==> src/rtl/cpu8_pkg.sv <==
// cpu8 shared definitions: opcodes, HALT encoding, FSM states, field helpers.
package cpu8_pkg;

  localparam logic [1:0] OP_ADD = 2'b00;
  localparam logic [1:0] OP_LW  = 2'b01;
  localparam logic [1:0] OP_SW  = 2'b10;
  localparam logic [1:0] OP_JMP = 2'b11;

  localparam logic [7:0] INSTR_HALT = 8'hC3;

  typedef enum logic [1:0] {ST_FETCH, ST_EXEC, ST_MEM, ST_HALT} state_t;

  function automatic logic [1:0] op_f(input logic [7:0] i);
    return i[7:6];
  endfunction

  function automatic logic [1:0] rs_f(input logic [7:0] i);
    return i[5:4];
  endfunction

  function automatic logic [1:0] rt_f(input logic [7:0] i);
    return i[3:2];
  endfunction

  function automatic logic [1:0] rd_f(input logic [7:0] i);
    return i[1:0];
  endfunction

  function automatic logic [7:0] sext2(input logic [1:0] v);
    return {{6{v[1]}}, v};
  endfunction

  function automatic logic [7:0] sext6(input logic [5:0] v);
    return {{2{v[5]}}, v};
  endfunction

endpackage

==> src/rtl/cpu8_if.sv <==
// cpu8 core bus: instruction ROM, data memory and status.
// CPU8_WB_TRACE_EN adds the register write-back trace signals.
interface cpu8_if;
  logic [7:0] address;
  logic [7:0] instruction;
  logic [7:0] dmem_addr;
  logic [7:0] dmem_wdata;
  logic       dmem_we;
  logic [7:0] dmem_rdata;
  logic       halted;
  logic       fault;
`ifdef CPU8_WB_TRACE_EN
  logic       wb_valid;
  logic [1:0] wb_reg;
  logic [7:0] wb_data;

  modport master (
    output address, dmem_addr, dmem_wdata, dmem_we, halted, fault,
           wb_valid, wb_reg, wb_data,
    input  instruction, dmem_rdata
  );
  modport slave (
    input  address, dmem_addr, dmem_wdata, dmem_we, halted, fault,
           wb_valid, wb_reg, wb_data,
    output instruction, dmem_rdata
  );
`else
  modport master (
    output address, dmem_addr, dmem_wdata, dmem_we, halted, fault,
    input  instruction, dmem_rdata
  );
  modport slave (
    input  address, dmem_addr, dmem_wdata, dmem_we, halted, fault,
    output instruction, dmem_rdata
  );
`endif
endinterface

==> src/rtl/cpu8_regfile.sv <==
// cpu8 register file: s0..s3, two combinational reads, one write, async clear.
module cpu8_regfile (
  input  logic       clk,
  input  logic       clear,
  input  logic [1:0] ra_addr,
  input  logic [1:0] rb_addr,
  output logic [7:0] ra_data,
  output logic [7:0] rb_data,
  input  logic       we,
  input  logic [1:0] waddr,
  input  logic [7:0] wdata
);

  logic [7:0] regs [4];

  // Register storage with asynchronous clear.
  always_ff @(posedge clk or posedge clear) begin
    if (clear) begin
      for (int unsigned i = 0; i < 4; i++) regs[i] <= '0;
    end else if (we) begin
      regs[waddr] <= wdata;
    end
  end

  assign ra_data = regs[ra_addr];
  assign rb_data = regs[rb_addr];

endmodule

==> src/rtl/cpu8_core.sv <==
// cpu8 multi-cycle core: FETCH -> EXEC -> (MEM for LW) -> FETCH, HALT terminal.
// Optional write-back trace ports under CPU8_WB_TRACE_EN.
module cpu8_core
  import cpu8_pkg::*;
#(
  parameter int unsigned IMEM_DEPTH = 32,
  parameter logic [7:0]  RESET_PC   = 8'h00
) (
  input logic    clk,
  input logic    clear,
  cpu8_if.master bus
);

  localparam logic [8:0] DEPTH9 = 9'(IMEM_DEPTH);

  state_t     state;
  logic [7:0] pc;
  logic [7:0] ir;
  logic [7:0] dmem_addr_q;
  logic [7:0] dmem_wdata_q;
  logic       halted;
  logic       fault;

  logic [7:0] ra_data, rb_data;
  logic       rf_we;
  logic [1:0] rf_waddr;
  logic [7:0] rf_wdata;
  logic [7:0] maddr;
  logic       exec_ld;
  logic       exec_st;

  cpu8_regfile u_rf (
    .clk     (clk),
    .clear   (clear),
    .ra_addr (rs_f(ir)),
    .rb_addr (rt_f(ir)),
    .ra_data (ra_data),
    .rb_data (rb_data),
    .we      (rf_we),
    .waddr   (rf_waddr),
    .wdata   (rf_wdata)
  );

  // Decode of the EXEC cycle and register write-port steering.
  always_comb begin
    maddr    = ra_data + sext2(rd_f(ir));
    exec_ld  = (state == ST_EXEC) && (op_f(ir) == OP_LW);
    exec_st  = (state == ST_EXEC) && (op_f(ir) == OP_SW);
    rf_we    = 1'b0;
    rf_waddr = rd_f(ir);
    rf_wdata = ra_data + rb_data;
    if (state == ST_EXEC && op_f(ir) == OP_ADD) begin
      rf_we = 1'b1;
    end else if (state == ST_MEM) begin
      rf_we    = 1'b1;
      rf_waddr = rt_f(ir);
      rf_wdata = bus.dmem_rdata;
    end
  end

  // Main FSM with registered pc, ir, status and held memory bus values.
  always_ff @(posedge clk or posedge clear) begin
    if (clear) begin
      state        <= ST_FETCH;
      pc           <= RESET_PC;
      ir           <= '0;
      dmem_addr_q  <= '0;
      dmem_wdata_q <= '0;
      halted       <= 1'b0;
      fault        <= 1'b0;
    end else begin
      case (state)
        ST_FETCH: begin
          if ({1'b0, pc} >= DEPTH9) begin
            fault  <= 1'b1;
            halted <= 1'b1;
            state  <= ST_HALT;
          end else begin
            ir    <= bus.instruction;
            state <= ST_EXEC;
          end
        end
        ST_EXEC: begin
          if (ir == INSTR_HALT) begin
            halted <= 1'b1;
            state  <= ST_HALT;
          end else begin
            case (op_f(ir))
              OP_ADD: begin
                pc    <= pc + 8'd1;
                state <= ST_FETCH;
              end
              OP_LW: begin
                dmem_addr_q <= maddr;
                state       <= ST_MEM;
              end
              OP_SW: begin
                dmem_addr_q  <= maddr;
                dmem_wdata_q <= rb_data;
                pc           <= pc + 8'd1;
                state        <= ST_FETCH;
              end
              default: begin
                pc    <= pc + 8'd1 + sext6(ir[5:0]);
                state <= ST_FETCH;
              end
            endcase
          end
        end
        ST_MEM: begin
          pc    <= pc + 8'd1;
          state <= ST_FETCH;
        end
        default: state <= ST_HALT;
      endcase
    end
  end

  // The data address must be on the bus during EXEC itself so the synchronous
  // read returns in MEM; the registered copies only hold the value afterwards.
  always_comb begin
    bus.address    = pc;
    bus.halted     = halted;
    bus.fault      = fault;
    bus.dmem_we    = exec_st;
    bus.dmem_addr  = (exec_ld || exec_st) ? maddr : dmem_addr_q;
    bus.dmem_wdata = exec_st ? rb_data : dmem_wdata_q;
  end

`ifdef CPU8_WB_TRACE_EN
  // Write-back trace mirrors the register write port in the same cycle.
  always_comb begin
    bus.wb_valid = rf_we;
    bus.wb_reg   = rf_we ? rf_waddr : 2'b00;
    bus.wb_data  = rf_we ? rf_wdata : 8'h00;
  end
`else
`endif

endmodule

==> src/flat_wrapper.sv <==
// flat-port wrapper written by rule: the top's interface ports become plain ports
module cpu8_core_flat import cpu8_pkg::*;
#(
  parameter int unsigned IMEM_DEPTH = 32,
  parameter logic [7:0]  RESET_PC   = 8'h00
)
  (clk, clear, bus_address, bus_dmem_addr, bus_dmem_wdata, bus_dmem_we, bus_halted, bus_fault, bus_instruction, bus_dmem_rdata);
  cpu8_if bus_i ();
  input logic clk;
  input logic clear;
  output wire logic [$bits(bus_i.address)-1:0] bus_address;
  output wire logic [$bits(bus_i.dmem_addr)-1:0] bus_dmem_addr;
  output wire logic [$bits(bus_i.dmem_wdata)-1:0] bus_dmem_wdata;
  output wire logic [$bits(bus_i.dmem_we)-1:0] bus_dmem_we;
  output wire logic [$bits(bus_i.halted)-1:0] bus_halted;
  output wire logic [$bits(bus_i.fault)-1:0] bus_fault;
  input wire logic [$bits(bus_i.instruction)-1:0] bus_instruction;
  input wire logic [$bits(bus_i.dmem_rdata)-1:0] bus_dmem_rdata;
  assign bus_address = bus_i.address;
  assign bus_dmem_addr = bus_i.dmem_addr;
  assign bus_dmem_wdata = bus_i.dmem_wdata;
  assign bus_dmem_we = bus_i.dmem_we;
  assign bus_halted = bus_i.halted;
  assign bus_fault = bus_i.fault;
  assign bus_i.instruction = bus_instruction;
  assign bus_i.dmem_rdata = bus_dmem_rdata;
  cpu8_core #(.IMEM_DEPTH(IMEM_DEPTH), .RESET_PC(RESET_PC)) u_core (.clk(clk), .clear(clear), .bus(bus_i));
endmodule
==> config.mk <==
export PLATFORM = ihp-sg13g2
export DESIGN_NAME = cpu8_core_flat
export DESIGN_NICKNAME = d
export VERILOG_FILES = /design/src/rtl/cpu8_pkg.sv /design/src/rtl/cpu8_if.sv /design/src/rtl/cpu8_regfile.sv /design/src/rtl/cpu8_core.sv /design/src/flat_wrapper.sv
export SDC_FILE = /design/constraint.sdc
export NUM_CORES = 1
export LEC_CHECK = 0
export ABC_AREA = 1
export BUFFER_PORTS_ARGS = -buffer_cell sg13g2_buf_2
export CAP_MARGIN = 20
export CORE_ASPECT_RATIO = 0.9
export CORE_MARGIN = 20
export CORE_UTILIZATION = 40
export DETAILED_ROUTE_END_ITERATION = 7
export GPL_TIMING_DRIVEN = 0
export PLACE_DENSITY_LB_ADDON = 0.08
export SLEW_MARGIN = 20
export SYNTH_ARGS = -nofsm -noshare
export SYNTH_HDL_FRONTEND = slang
export SYNTH_HIERARCHICAL = 1
export SYNTH_SLANG_ARGS = --single-unit
==> constraint.sdc <==
create_clock -name clk -period 2 [get_ports clk]
set_input_delay 0.3 -clock clk [delete_from_list [all_inputs] [get_ports clk]]
set_output_delay 0.3 -clock clk [all_outputs]
set_load 0.05 [all_outputs]
# Word-level counts from Yosys, hierarchy flattened
# Index checks and enable logic that the tools add are counted.
word_totals:
  ff_bits: 68
  input_bits: 18
  out_inout_bits: 27
  word_cells: 78
op_classes:
  add_sub_neg: 4
  n_lt_le_gt_ge: 5
  n_eq_ne: 9
  muxes: 27
  bitwise_logic: 5
  n_reduce_logical: 17
ops:
  columns: ["op", "n"]
  rows:
  - ["two-way mux 8 bit", 10]
  - ["binary-select mux 8 bit (select 2 bit)", 2]
  - ["bitwise mux 32 bit", 1]
  - ["one-hot mux 8 bit (2 select lines)", 2]
  - ["adder 8 bit", 3]
  - ["demux 8 bit (select 2 bit)", 1]
  - ["AND reduction 3 bit", 4]
  - ["two-way mux 2 bit", 5]
  - ["greater-or-equal comparator 3 bit (second input constant)", 3]
  - ["NOT 2 -> 3 bit", 3]
  - ["adder 8 x 1 -> 8 bit (second input constant)", 1]
  - ["== test 8 bit (second input constant)", 1]
  - ["greater-or-equal comparator 8 x 6 -> 1 bit (second input constant)", 1]
  - ["inequality test 2 bit (second input constant)", 3]
  - ["one-hot mux 2 bit (3 select lines)", 1]
  - ["== test 2 x 1 -> 1 bit (second input constant)", 2]
  - ["== test 2 bit (second input constant)", 2]
  - ["logical AND 1 bit", 4]
  - ["zero test 2 bit", 2]
  - ["two-way mux 1 bit", 4]
  - ["AND reduction 2 bit", 2]
  - ["nonzero test 2 bit", 2]
  - ["OR reduction 2 bit", 2]
  - ["less-than comparator 3 x 1 -> 1 bit (second input constant)", 1]
  - ["other kinds (4)", 5]

# Depth between registers and ports, before layout
# Gate-level depths: netlist of run 1.
logic_depth:
  ltp_word: 9
  ltp_mapped: 23
  depth_no_buf: 21

# By module
# Netlist of run 1, hierarchy kept.
modules_own_cells:
  columns: ["mod", "instances", "cells_per_inst", "area_per_inst_um2", "seq_area_each_um2"]
  rows:
  - ["cpu8_core", 1, 295, 4204.0, 1763.6]
  - ["cpu8_regfile", 1, 311, 3799.4, 1567.6]

# Least setup slack after synthesis of run 1
# No wires, ideal clock.
synth_timing:
  kind: "reg-to-output"
  start: "reg u_core.ir[4]"
  end: "out bus_dmem_addr[7]"
  arrival_time_ps: 1849
  t_required_ps: 1700
  setup_slack_ps: -149
  stages_incl_launch_ff: 17
  n_path_buf: 2
  path_cell_list: "dfrbpq_1 buf_8 buf_8 nand2_1 nand2_1 nor2_1 nor2_1 xnor2_1 nor2_1 a21oi_1 a21oi_1 nand3_1 nand3_1 nand4_1 o21ai_1 xnor2_1 o21ai_1"
synth_between:
  elab_chain_len: 6
synth_rtl:
  columns: ["element", "line", "rtl"]
  rows:
  - ["start, declared", "cpu8_core.sv:18", "logic [7:0] ir;"]
  - ["start signal, assigned", "cpu8_core.sv:79", "ir <= bus.instruction;"]
  - ["NOT 2 -> 3 bit (not written as such)", "cpu8_regfile.sv:25", "assign ra_data = regs[ra_addr];"]
  - ["binary-select mux 8 bit (select 2 bit)", "cpu8_regfile.sv:25", null]
  - ["two-way mux 8 bit (not written as such) (2 in a row)", "cpu8_regfile.sv:25", null]
  - ["net u_core.ra_data[1]", "cpu8_core.sv:24", "logic [7:0] ra_data, rb_data;"]
  - ["adder 8 bit", "cpu8_core.sv:46", "maddr = ra_data + sext2(rd_f(ir));"]
  - ["two-way mux 8 bit", "cpu8_core.sv:126", "bus.dmem_addr = (exec_ld || exec_st) ? maddr : dmem_addr_q;"]
  - ["end, declared", "flat_wrapper.sv:12", "output wire logic [$bits(bus_i.dmem_addr)-1:0] bus_dmem_addr;"]
# The timed path passes the listed nets, and every way through them passes these cells. The select of a mux whose other input is x is not followed.

# Final worst setup path of run 1
layout_timing:
  start: "reg u_core.ir[4]"
  end: "reg u_core.dmem_addr_q[6]"
layout_between:
  elab_chain_len: 5
  word_cells_on_any_way: 8
  classes_between: "add/sub (1); eq/ne (1); mux (3); bitwise (2); reduce/logical (1)"
layout_rtl:
  columns: ["element", "line", "rtl"]
  rows:
  - ["NOT 2 -> 3 bit (not written as such)", "cpu8_regfile.sv:25", null]
  - ["binary-select mux 8 bit (select 2 bit)", "cpu8_regfile.sv:25", null]
  - ["two-way mux 8 bit (not written as such) (2 in a row)", "cpu8_regfile.sv:25", null]
  - ["net u_core.ra_data[1]", "cpu8_core.sv:24", null]
  - ["adder 8 bit", "cpu8_core.sv:46", null]
  - ["end signal, assigned", "cpu8_core.sv:94", "dmem_addr_q <= maddr;"]
  - ["end signal, assigned", "cpu8_core.sv:98", "dmem_addr_q <= maddr;"]
  - ["end, declared", "cpu8_core.sv:19", "logic [7:0] dmem_addr_q;"]
# The timed path passes the listed nets, and every way through them passes these cells. The select of a mux whose other input is x is not followed.
# A chain may end at the register's enable or synchronous reset.

==> results.md, run 1 <==
Finish:
- The area growth from synthesis to layout is 29.43%.
- After filler insertion, the fill cell instance count of the layout stands at 1106.
- The post-route netlist has 20.62% of its cells at a drive strength greater than 1.
- The final net count is 779.
- The diode insertion count for antenna repair is 0.
- The area occupied by multi-input gates is 4295 sq um.
- The finished cells cover 10360 sq um.
- In the final layout, flip-flops and latches occupy 3337 sq um.

Timing:
- The post-route clock skew is 0.01269 ns.
- Summed over all failing endpoints, the final setup total negative slack is -2.924 ns.
- Across all setup checks in the final design, the least slack found is -0.3491 ns.
- The final-report setup violation count is 19.
- The final critical path takes up 117.5% of the cycle.
- The number of pins with negative max-slew slack in the final report came to 0.
- The headroom to the max-slew limit is 84.59%.
- The number of hold-slack violations in the final timing report was 0.
- The final critical path time including I/O delays and setup is 2.349 ns.
- For this run, the top clock speed supported by timing is 425.7 MHz.
- Setup repair after global routing could not meet its margin everywhere.
- The number of max-fanout violations in the final report is 1.
- For the pin with the worst max-slew slack, the measured transition is 0.3864 ns.

Min path:
- The path type of the worst min-delay path is input port to flip-flop.
- The number of stages on the worst hold path is 3.
- The start point of the worst min-delay path is bus_instruction[3].
- The worst-case hold path end point is u_core/ir[3].

Placement:
- The weighted congestion reported at the end of routability-driven placement is 0.4953.
- During placement, the flow inserted port buffers numbering 44.
- The total placed instance area is 8651 sq um.
- The pre-CTS setup slack is -0.5061 ns.
- Detailed placement finished with a half-perimeter wire length of 14090 microns.

Logic synthesis:
- In this run, distinct cell masters in the synthesized netlist total 29.
- The commonest cells after synthesis are nand2_1 (207), nor2_1 (82), dfrbpq_1 (68).
- Sequential cells were found to cover 41.62% of the synthesized design area.
- The cell accounting for the most synthesized area is dfrbpq_1.
- The number of instances in the synthesized netlist is 606.
- The flop and latch count out of synthesis is 68.
- By area the synthesized netlist is led by dfrbpq_1 (42%), nand2_1 (19%), nor2_1 (7.4%), xnor2_1 (4.9%), a21oi_1 (3.6%).
- Averaged over all synthesized cells, the footprint is 13.21 sq um.
- The share of Yosys cell area claimed by the top area cell type is 41.62%.
- The synthesized net count is 624.
- The most repeated cell in the gate-level netlist after synthesis is nand2_1.
- The synthesis warning total is 5.
- In the synthesized netlist the dominant register cell turns out to be dfrbpq_1.
- The cell area after synthesis is 8003 sq um.

Worst setup path:
- The type of element capturing the critical path is a flip-flop.
- STA puts the critical path data arrival time at 2.54 ns.
- The maximum fanout count along the critical path is 6.
- STA puts the critical path data required time at 2.19 ns.
- The number of cells on the worst reg-to-reg path is 25.
- The register-to-register path setup slack is -0.35 ns.
- The startpoint identified for the worst register-to-register timing path is u_core/ir[4].
- The worst register-to-register path ends at u_core/dmem_addr_q[6].
- The critical path class is flip-flop to flip-flop.
- The worst setup path is launched from a flip-flop.

Routing:
- After detailed routing, the average wire length per cell comes to 24.63 microns.
- After the first detailed-routing iteration, the DRC count stood at 168.
- The via count is 4360.
- For this run, design rule violations remaining after detail routing come to 0.
- The iteration count of the initial detailed-routing pass is 4.
- In the routed layout, each cell is associated on average with a via count of 5.655.
- Summed over all layers, the routed wires come to 18990 microns.
- In this run the remaining antenna-violating nets after routing total 0.

Run status:
- The flow ran to the end, but the final reports show violations.
- The checks that failed: max-fanout violations, negative setup slack.

GRT:
- The Metal4 global-route usage is 0%.
- Entering global routing, the biggest net connects 17 pins.
- After global routing, the most crowded layer is Metal2.
- The number of global-route vias before repair was 4400.
- The first global-routing pass estimated 29410 microns of wire.
- The all-layer global routing usage is 7.891%.
- The Metal3 track demand over resource is 13.34%.
- The initial antenna violation count is 0.
- The global-route Metal2 utilization is 18.81%.
- Global routing finished with a remaining overflow of 0.

Floorplan:
- The die width is 189.1 microns.
- 45 I/O pins were placed.
- The count of inserted tapcells is 0.
- The die covers 32940 sq um.
- The core area is 19120 sq um.
- The height of the die is 174.2 microns.
- The count of standard-cell rows is 34.
- The effective utilization at floorplan is 41.85%.

Clock network:
- TritonCTS built the clock tree.
- The count of clock tree sinks is 68.
- The number of H-tree levels is 4.
- In this run, CTS created clock tree buffers numbering 17.
- Hold repair after CTS inserted 0 buffers.
- The clock passes through at most 2 buffers.
- The clock root buffer master is buf_8.
- Clock-pin slew was measured on the worst setup and hold paths at 0.03 ns.
- The later pin in the worst-skew pair is clocked with a latency of 0.30 ns.

Job:
- Max-cap violations in this run came to 0.
[per-layer routing]
metal | vias to the layer above | routed length (microns)
Metal5 | - | 0
Metal2 | 1964 | 9420
Metal3 | 121 | 8925
Metal4 | 0 | 643
Metal1 | 2275 | -
[flip-flops by register name, indices dropped and copies added, names as in the netlist]
register             flops
u_core/bus.address       8
u_core/bus.fault         1
u_core/bus.halted        1
u_core/dmem_addr_q       8
u_core/dmem_wdata_q      8
u_core/ir                8
u_core/state             2
u_core/u_rf/regs        32
[through the flow]
step / cells / hold WS [ns] / utilization (%)
floorplan: 606 / 0.2656 / -
global route: 771 / 0.1469 / 54.17
finish: 771 / 0.1862 / 54.17
global placement: 650 / 0.2744 / 44.14
CTS: 757 / 0.1667 / 52.75
detailed placement: 679 / 0.2732 / 45.24
[cells in the final DEF (no fill, tap or decap), types with 2 or more instances in the layout]
master and count:
nand2_1 191, buf_1 83, nor2_1 70, dfrbpq_1 65
buf_2 46, inv_1 45, nand3_1 32, xnor2_1 27
o21ai_1 22, a21oi_1 21, nor2b_1 20, buf_8 18
buf_16 18, nor2_2 18, nand2_2 18, xor2_1 11
a21oi_2 11, buf_4 8, nand2b_1 8, mux2_1 7
inv_4 6, nor2b_2 5, nor3_2 3, nand4_1 3
inv_2 3, dfrbpq_2 3, nor3_1 2, nand3b_1 2
[worst max-delay path, stage by stage (launching register included)]
cell and delay [ns]:
dfrbpq_2 0.19, buf_8 0.09, buf_4 0.09, nor2_2 0.07, nor2_2 0.06, nor2_2 0.08
xnor2_1 0.16, nor2_2 0.09, a21oi_2 0.10, buf_1 0.11, nand3b_1 0.08, nand3_1 0.09
nand3_1 0.07, nand2_1 0.08, xnor2_1 0.14, a21oi_2 0.10, buf_1 0.09, buf_1 0.06
buf_1 0.06, buf_1 0.07, buf_1 0.07, buf_1 0.06, buf_1 0.06, buf_1 0.06
buf_1 0.06, buf_1 0.06
[worst max path at each step]
stage               slack [ns]          from  cells after the start                     to
floorplan                -0.02  u_core/ir[4]                     16       bus_dmem_addr[7]
global placement         -0.25  u_core/ir[3]                     19   u_core/u_rf/regs[30]
detailed placement       -0.51  u_core/ir[5]                     20   u_core/u_rf/regs[30]
CTS                      -0.28  u_core/ir[4]                     17       bus_dmem_addr[7]
global route             -0.49  u_core/ir[4]                     25  u_core/dmem_addr_q[6]
finish                   -0.35  u_core/ir[4]                     25  u_core/dmem_addr_q[6]
[kinds of logic (layout without fill, tap and decap cells)]
family | count (synthesis) | in the layout | share of synthesized area [%]
AND/OR/NAND/NOR | 376 | 376 | 36.82
flip-flops | 68 | 68 | 41.62
XOR/XNOR | 38 | 38 | 6.892
AO/OA/AOI/OAI | 54 | 54 | 6.121
multiplexers | 7 | 7 | 1.587
buffers and inverters | 63 | 228 | 6.960
[timing repair]
item | in CTS | in global routing
hold endpoints to repair | 0 | 0
setup endpoints to repair | 34 | 37
resized for setup | 52 | 24
setup buffers | 51 | 18
pin swaps | 10 | 15
[area by class of cell]
| type | count | share of cell area, % |
|---|---|---|
| buffer | 20 | 3.170 |
| clock buffer | 17 | 7.234 |
| clock inverter | 12 | 0.6306 |
| inverter | 43 | 2.750 |
| multi-input combinational | 475 | 41.46 |
| sequential | 68 | 32.21 |
| timing repair buffer | 136 | 12.54 |
Power of run 1 is left out: the tool's default activity adds up to more than one toggle a clock period on the data nets, which glitch-free logic cannot reach.
==> inputs of run 2 (changes only) <==
- REMOVE_ABC_BUFFERS: not set -> 1
==> run 2 against run 1 <==
Against the previous run: the flow still finishes with violations (max-fanout violations, negative setup slack); sequential cell count did not move; die area unchanged; count of clock-buffer cells in the layout did not move; utilization decreased by 2.8 points; worst setup slack better by 0.045 ns; final cell count down 5.3%; global-route usage barely moved; wire length decreased by 0.39%; critical path type is now flip-flop to output port; critical endpoint is now bus_dmem_addr[5]; highest routed layer unchanged.
==> results.md, run 2 (synthesized netlist as in run 1, its figures left out) <==
GRT:
- The all-layer global routing usage is 7.870%.
- The initial antenna violation count came to 0.
- The number of global-route vias before repair came to 4285.
- The wire length of the first global-routing pass is 28930 microns.
- The maximum number of pins on one net before global-route repair is 17.
- The overall overflow remaining after global route is 0.

Floorplan:
- The floorplan step defined a die boundary enclosing 32940 sq um.
- The design received a total of 0 well taps at floorplan.
- The height of the die is 174.2 microns.
- For this configuration, the core starts out at a cell density of 41.85%.
- For this design the top-level I/O count stands at 45.
- In this run the core area contains 34 standard-cell rows.
- Measured along the x axis, the die boundary spans 189.1 microns.
- The region available for standard cell placement spans 19120 sq um.

Worst setup path:
- Data arrives at the worst endpoint at 2.00 ns.
- The worst setup path is captured at an output port.
- For this design, the slowest cell found on the critical path is dfrbpq_2.
- The maximum fanout count along the critical path is 8.
- The critical path goes through buf_8, inv_8, nand2_1, nor2b_2, nor2_2, xnor2_1, nor2_2, a21oi_2, a21oi_2, nand3_1, nand3_1, buf_1, xnor2_1, o21ai_1, buf_4.
- On the critical path the largest part of the delay comes from simple AND/OR/NAND/NOR gates.
- Together, buffers and inverters on the worst path number 4.
- The critical path class is flip-flop to output port.
- Data on the critical path is required at its endpoint by 1.70 ns.
- Tracing the worst setup path back leads to its startpoint at u_core/ir[4].
- The worst setup path is launched from a flip-flop.
- The worst register-to-register path begins at u_core/ir[2].
- The biggest cell delay along the critical path is 0.21 ns.

Clock network:
- The CTS tree is built.
- Counting along the longest clock path gives a buffer depth of 2.
- The TritonCTS buffer count is 17.
- Clock latency on the worst-skew pair, taken at its later pin, is 0.30 ns.
- The clock root buffer master is buf_8.
- The clock-pin slew of the registers on the worst-case setup and hold paths is 0.03 ns.
- After clock tree synthesis, the flow added hold-fix buffers numbering 0.
- The H-tree was split into 4 levels.
- Counting every sink on the clock net gives 68.

Timing:
- Setup repair after global routing could not meet its margin everywhere.
- The final-report setup violation count is 18.
- Summed over all failing endpoints, the final setup total negative slack is -2.751 ns.
- The clock arrives with 0.01487 ns of skew.
- For this run, the top clock speed supported by timing is 434.1 MHz.
- The headroom to the max-slew limit is 81.44%.
- The number of hold-slack violations in the final timing report is 0.
- The final critical path time including I/O delays and setup is 2.304 ns.
- The worst path uses 115.2% of the clock period.
- At the pin with the least slew margin, the transition time is 0.4653 ns.
- The number of max-fanout violations in the final report is 1.
- The number of pins with negative max-slew slack in the final report is 0.
- The setup slack after layout is -0.3038 ns.

Placement:
- The HPWL after detailed placement is 13580 microns.
- The total placed instance area is 8417 sq um.
- The congestion estimate from routability-driven global placement came to 0.4825.
- The number of buffers added on ports is 44.

Finish:
- The register with the most flip-flops in the layout has 32 of them.
- The diode insertion count for antenna repair is 0.
- In the layout the commonest cells are nand2_1 (201), nor2_1 (71), dfrbpq_1 (66).
- The layout filler cell count is 1146.
- Once layout is done, the placed cells without fillers occupy 9829 sq um.
- Of the cells placed in the final design, the portion with a size suffix greater than 1 is 18.49%.
- Leaving out fill and tap cells, the most frequent cell in the layout is nand2_1.
- The final layout contains 738 nets.
- The signed area change from the synthesized netlist to the final layout is 22.81%.
- The most flop-heavy register is u_core/u_rf/regs.

Routing:
- The final layout contains routed wiring with a total length of 18910 microns.
- Detailed routing placed a total of 8739 microns of wire on Metal3.
- After detailed routing, the wire length on Metal2 is 9505 microns.
- The via count is 4195.
- The first routing iteration left 155 violations.
- The detailed-route vias per instance is 5.747.
- Once detail routing completed, the nets flagged for antenna violations numbered 0.
- Wire segments on Metal4 add up to 668 microns in the final route.
- The average detailed-routed wire length per instance is 25.91 microns.
- The DRC violation count after routing is 0.
- The iteration count of the initial detailed-routing pass is 4.

Job:
- Across the run, the number of max-cap violations was 0.

Run status:
- The checks that failed: max-fanout violations, negative setup slack.
- The run finished, with violations left.

Min path:
- In this run the worst hold path is classified as input port to flip-flop.
- The start point of the worst min-delay path is bus_instruction[5].
run 2: cell count changes in the layout (fill, tap and decap cells not counted), sizes merged:
cell	before	now
buf	173	132
run 2: cell type report:
class                           count  area (sq um)  share of cell area, %
Clock buffer                       17         749.3                  7.624
Clock inverter                     12         65.32                 0.6646
Inverter                           43         283.0                  2.880
Multi-Input combinational cell    475          4238                  43.12
Sequential cell                    68          3335                  33.93
Timing Repair Buffer              115          1158                  11.78
run 2: path summary, 6_finish.rpt:
check	to	slack (ns)	cells past startpoint
worst max-delay path	bus_dmem_addr[5]	-0.30	15
worst min-delay path	u_core/ir[5]	0.18	3
worst max register to register	u_core/u_rf/regs[31]	-0.24	22
worst min register to register	u_core/bus.halted	0.28	1
max in group asynchronous	u_core/ir[6]	0.98	5
min in group asynchronous	u_core/dmem_addr_q[7]	0.41	3
run 2: metrics by stage:
stage | utilization, % | cells | worst slack, ns | hold slack [ns]
3_5_place_dp | 44.01 | 672 | -0.8359 | 0.2752
5_1_grt | 51.39 | 730 | -0.5167 | 0.1615
6_report | 51.39 | 730 | -0.3038 | 0.1850
3_3_place_gp | 42.42 | 630 | -0.7900 | 0.2732
4_1_cts | 50.53 | 724 | -0.3228 | 0.1656
2_1_floorplan | - | 586 | -0.5935 | 0.2659
run 2: timing repair:
| item | 4_1_cts | 5_1_grt |
|---|---|---|
| setup buffers | 27 | 24 |
| gates resized for setup | 52 | 23 |
| pin swaps | 6 | 10 |
| setup endpoints to repair | 45 | 36 |
run 2: routing by layer:
| layer | up-vias | GRT usage (%) | share of wire (%) |
|---|---|---|---|
| Metal5 | - | 0 | 0 |
| Metal4 | 0 | 0.1751 | 3.5 |
| Metal3 | 97 | 13.07 | 46 |
| Metal2 | 1906 | 18.89 | 50 |
| Metal1 | 2192 | - | - |
run 2: worst register-to-register path, delay by kind of cell, from the launching register on:
kind,cells,stage delay (ns)
XOR/XNOR,1,0.13
flip-flops,1,0.25
AND/OR/NAND/NOR,15,1.07
AO/OA/AOI/OAI,4,0.40
buffers and inverters,2,0.25
Power of run 2 is left out for the same reason.
==> inputs of run 3 (changes only) <==
- ABC_AREA: 1 -> not set
- clock period: 2 -> 2.25 ns (I/O delays scaled with it)
==> run 3 against run 2 <==
Against the previous run: the run ends with max-fanout violations unresolved; critical path depth is 4 lower; final cell count is 34% lower; sequential cell count stayed put; utilization is 1.6 points lower; synthesized cell count is 37% lower; worst setup slack better by 0.35 ns; critical path type unchanged; critical endpoint unchanged.
==> results.md, run 3 <==
Run status:
- The flow ran to the end, but the final reports show violations.
- The final reports fail on max-fanout violations.

Logic synthesis:
- In the synthesized netlist the dominant register cell turns out to be dfrbpq_1.
- The sequential share of the synthesized area is 44.26%.
- Yosys printed 5 warnings.
- The biggest area contributor in the post-synthesis netlist is dfrbpq_1.
- The number of instances in the synthesized netlist is 382.
- A synthesized cell averages 19.70 sq um.
- The flop and latch count out of synthesis is 68.
- After synthesis, the largest area contributor takes up 44.26% of total cell area.
- Counting instances in the post-synthesis netlist gives the leading cell types as dfrbpq_1 (68), mux2_1 (60), xnor2_1 (27).
- By area the synthesized netlist is led by dfrbpq_1 (44%), mux2_1 (14%), mux4_1 (8.1%), xnor2_1 (5.2%), o21ai_1 (3.1%).
- In this run, distinct cell masters in the synthesized netlist total 36.
- The most repeated cell in the gate-level netlist after synthesis is dfrbpq_1.
- The cell area after synthesis is 7526 sq um.

Timing:
- The number of pins with negative max-slew slack in the final report is 0.
- The post-route clock period utilization is 98.12%.
- Measured against its own limit, the worst slew margin works out to 74.90%.
- The maximum operating frequency is 453.0 MHz.
- The number of max-fanout violations in the final report is 1.
- The post-route clock skew is 0.006142 ns.
- The slew at the pin with the worst max-slew slack is 0.6293 ns.
- The final worst hold slack is 0.2392 ns.
- The smallest clock period supported by the final layout is computed as 2.208 ns.
- After routing, the total negative slack on setup checks comes to 0 ns.
- The final-report setup violation count is 0.
- Setup repair after global routing could not meet its margin everywhere.
- The number of hold-slack violations in the final timing report came to 0.

Worst setup path:
- STA puts the critical path data arrival time at 1.87 ns.
- The maximum fanout count along the critical path is 4.
- Setup slack on the worst reg-to-reg path comes out at 0.18 ns.
- The endpoint identified for the worst register-to-register timing path is u_core/u_rf/regs[7].
- The worst setup path is captured at an output port.
- STA puts the critical path data required time at 1.91 ns.
- The startpoint of the most critical register-to-register path is u_core/ir[4].
- The worst setup path is of the flip-flop to output port kind.
- The worst register-to-register path has a depth of 14.
- STA classifies the critical path startpoint as a flip-flop.

Routing:
- The violation count after the first detailed-route iteration is 105.
- For this run, the detailed router's first-pass iteration total came to 4.
- The count of nets left with antenna violations after detail routing is 0.
- After detailed routing, the number of vias per cell comes to 6.536.
- For this block, the via count after detailed routing is 3157.
- After detailed routing, the number of remaining DRC violations is 0.
- The average detailed-routed wire length per instance is 32.31 microns.
- The total wirelength of the detailed-routed design is 15610 microns.

Floorplan:
- Row generation in the floorplan step produced 33 rows.
- In this run the horizontal extent of the chip is 184.6 microns.
- The flow inserted 0 tap cells.
- The core area is 17960 sq um.
- The effective utilization at floorplan is 41.90%.
- The boundary pin count is 45.
- The die covers 31400 sq um.
- The height of the die is 170.1 microns.

GRT:
- Entering global routing, the biggest net connects 17 pins.
- The all-layer global routing usage is 6.790%.
- The number of global-route vias before repair was 3410.
- The wire length of the first global-routing pass is 23420 microns.
- The initial antenna violation count came to 0.
- The overall overflow remaining after global route is 0.

Finish:
- Leaving out fill and tap cells, the most frequent cell in the layout is dfrbpq_1.
- The layout filler cell count is 1024.
- The signed area change from the synthesized netlist to the final layout is 18.76%.
- Once layout is done, the placed cells without fillers occupy 8938 sq um.
- The register with the most flip-flops in the layout has 32 of them.
- Counting flops per register, the top entry is u_core/u_rf/regs.
- The final layout contains 491 nets.
- The finished layout holds 483 standard cells, fillers aside.
- Leaving out fill and tap cells, the most frequent cells in the layout are dfrbpq_1 (66), mux2_1 (60), buf_1 (45), buf_2 (45), xnor2_1 (27).
- Cells with a size suffix above 1 make up 17.81% of the layout.
- The diode insertion count for antenna repair is 0.

Clock network:
- Clock tree synthesis selected as its root buffer the cell buf_8.
- The clock drives 68 sinks.
- The TritonCTS buffer count is 17.
- At the later pin of the worst-skew pair, clock insertion delay measures 0.29 ns.
- The number of buffers added to fix hold violations after cts is 0.
- The CTS tree is built.
- After clock tree synthesis, the clock-pin slew on the worst setup and hold paths is 0.03 ns.
- The maximum clock insertion buffer count is 2.
- The number of H-tree levels is 4.

Min path:
- The start point of the worst min-delay path is bus_instruction[7].
- The worst hold path passes through 2 cells.
- The path type of the worst min-delay path is input port to flip-flop.
- The worst hold path terminates at u_core/ir[7].

Placement:
- The placed instance count is 436.
- Summing all placed instances gives a cell area of 7873 sq um.
- The congestion estimate from routability-driven global placement came to 0.4930.
- Detailed placement finished with a half-perimeter wire length of 11250 microns.
- In this run the tool buffered the top-level ports with 44 buffer cells.

Job:
- The tool flagged a number of max-cap violations equal to 0.
[run 3: cell types whose count changed after synthesis, moves of 6 or more]
cell | previous run | this run
a21oi_1 | 32 | 23
nand2_1 | 207 | 20
nor2_1 | 82 | 18
buf_8 | 8 | 2
inv_1 | 33 | 8
mux4_1 | 0 | 16
nor2b_1 | 21 | 5
nand3_1 | 32 | 10
nor2_2 | 6 | 0
mux2_1 | 7 | 60
and3_1 | 0 | 6
[run 3: layout make-up]
class                           count  area, sq um  area share (%)
Multi-Input combinational cell    279         3852           43.10
Timing Repair Buffer               97        872.7           9.765
Clock buffer                       17        749.3           8.384
Sequential cell                    68         3335           37.31
Inverter                           10        63.50          0.7105
Clock inverter                     12        65.32          0.7308
[run 3: metrics by stage]
step / setup WS, ns / util [%]
floorplan: 0.1068 / -
global placement: -0.3785 / 42.41
detailed placement: -0.2388 / 43.83
CTS: 0.002933 / 49.17
global route: -0.09611 / 49.76
finish: 0.04226 / 49.76
[run 3: worst max path at each step]
stage            startpoint              endpoint  slack, ns  cells after the start
6_report       u_core/ir[4]      bus_dmem_addr[5]       0.04                     11
2_1_floorplan  u_core/ir[4]      bus_dmem_addr[6]       0.11                      8
4_1_cts        u_core/ir[4]      bus_dmem_addr[6]      0.003                     10
3_3_place_gp   u_core/ir[4]  u_core/u_rf/regs[15]      -0.38                      9
5_1_grt        u_core/ir[4]      bus_dmem_addr[6]       -0.1                     10
3_5_place_dp   u_core/ir[4]   u_core/u_rf/regs[7]      -0.24                     10
[run 3: kinds of logic (layout without fill, tap and decap cells)]
family / after synthesis / in the layout / synth area share (%)
AO/OA/AOI/OAI: 62 / 62 / 8.123
XOR/XNOR: 35 / 35 / 6.750
buffers and inverters: 35 / 136 / 4.894
flip-flops: 68 / 68 / 44.26
multiplexers: 76 / 76 / 22.57
AND/OR/NAND/NOR: 106 / 106 / 13.40
[run 3: metal layers]
layer | vias to the layer above | global-route usage, % | wire (microns)
Metal1 | 1643 | - | -
Metal2 | 1463 | 15.84 | 8206
Metal3 | 43 | 11.75 | 7251
Metal4 | 8 | 0 | 138
Metal5 | - | 0 | 10
[run 3: critical path: stages, from the launching register on]
cell      delay, ns
dfrbpq_2       0.20
buf_8          0.08
mux4_1         0.30
a21oi_2        0.08
o21ai_1        0.10
buf_1          0.10
nor3_2         0.15
a21oi_2        0.10
a21o_1         0.13
xnor2_1        0.10
mux2_1         0.13
buf_4          0.11
[run 3: repair_timing]
item                       4_1_cts  5_1_grt
gates resized for setup         19        6
setup buffers                   10       10
cloned                           0        0
hold endpoints to repair         0        0
setup endpoints to repair       18       12
pin swaps                        3       10
Power of run 3 is left out for the same reason.
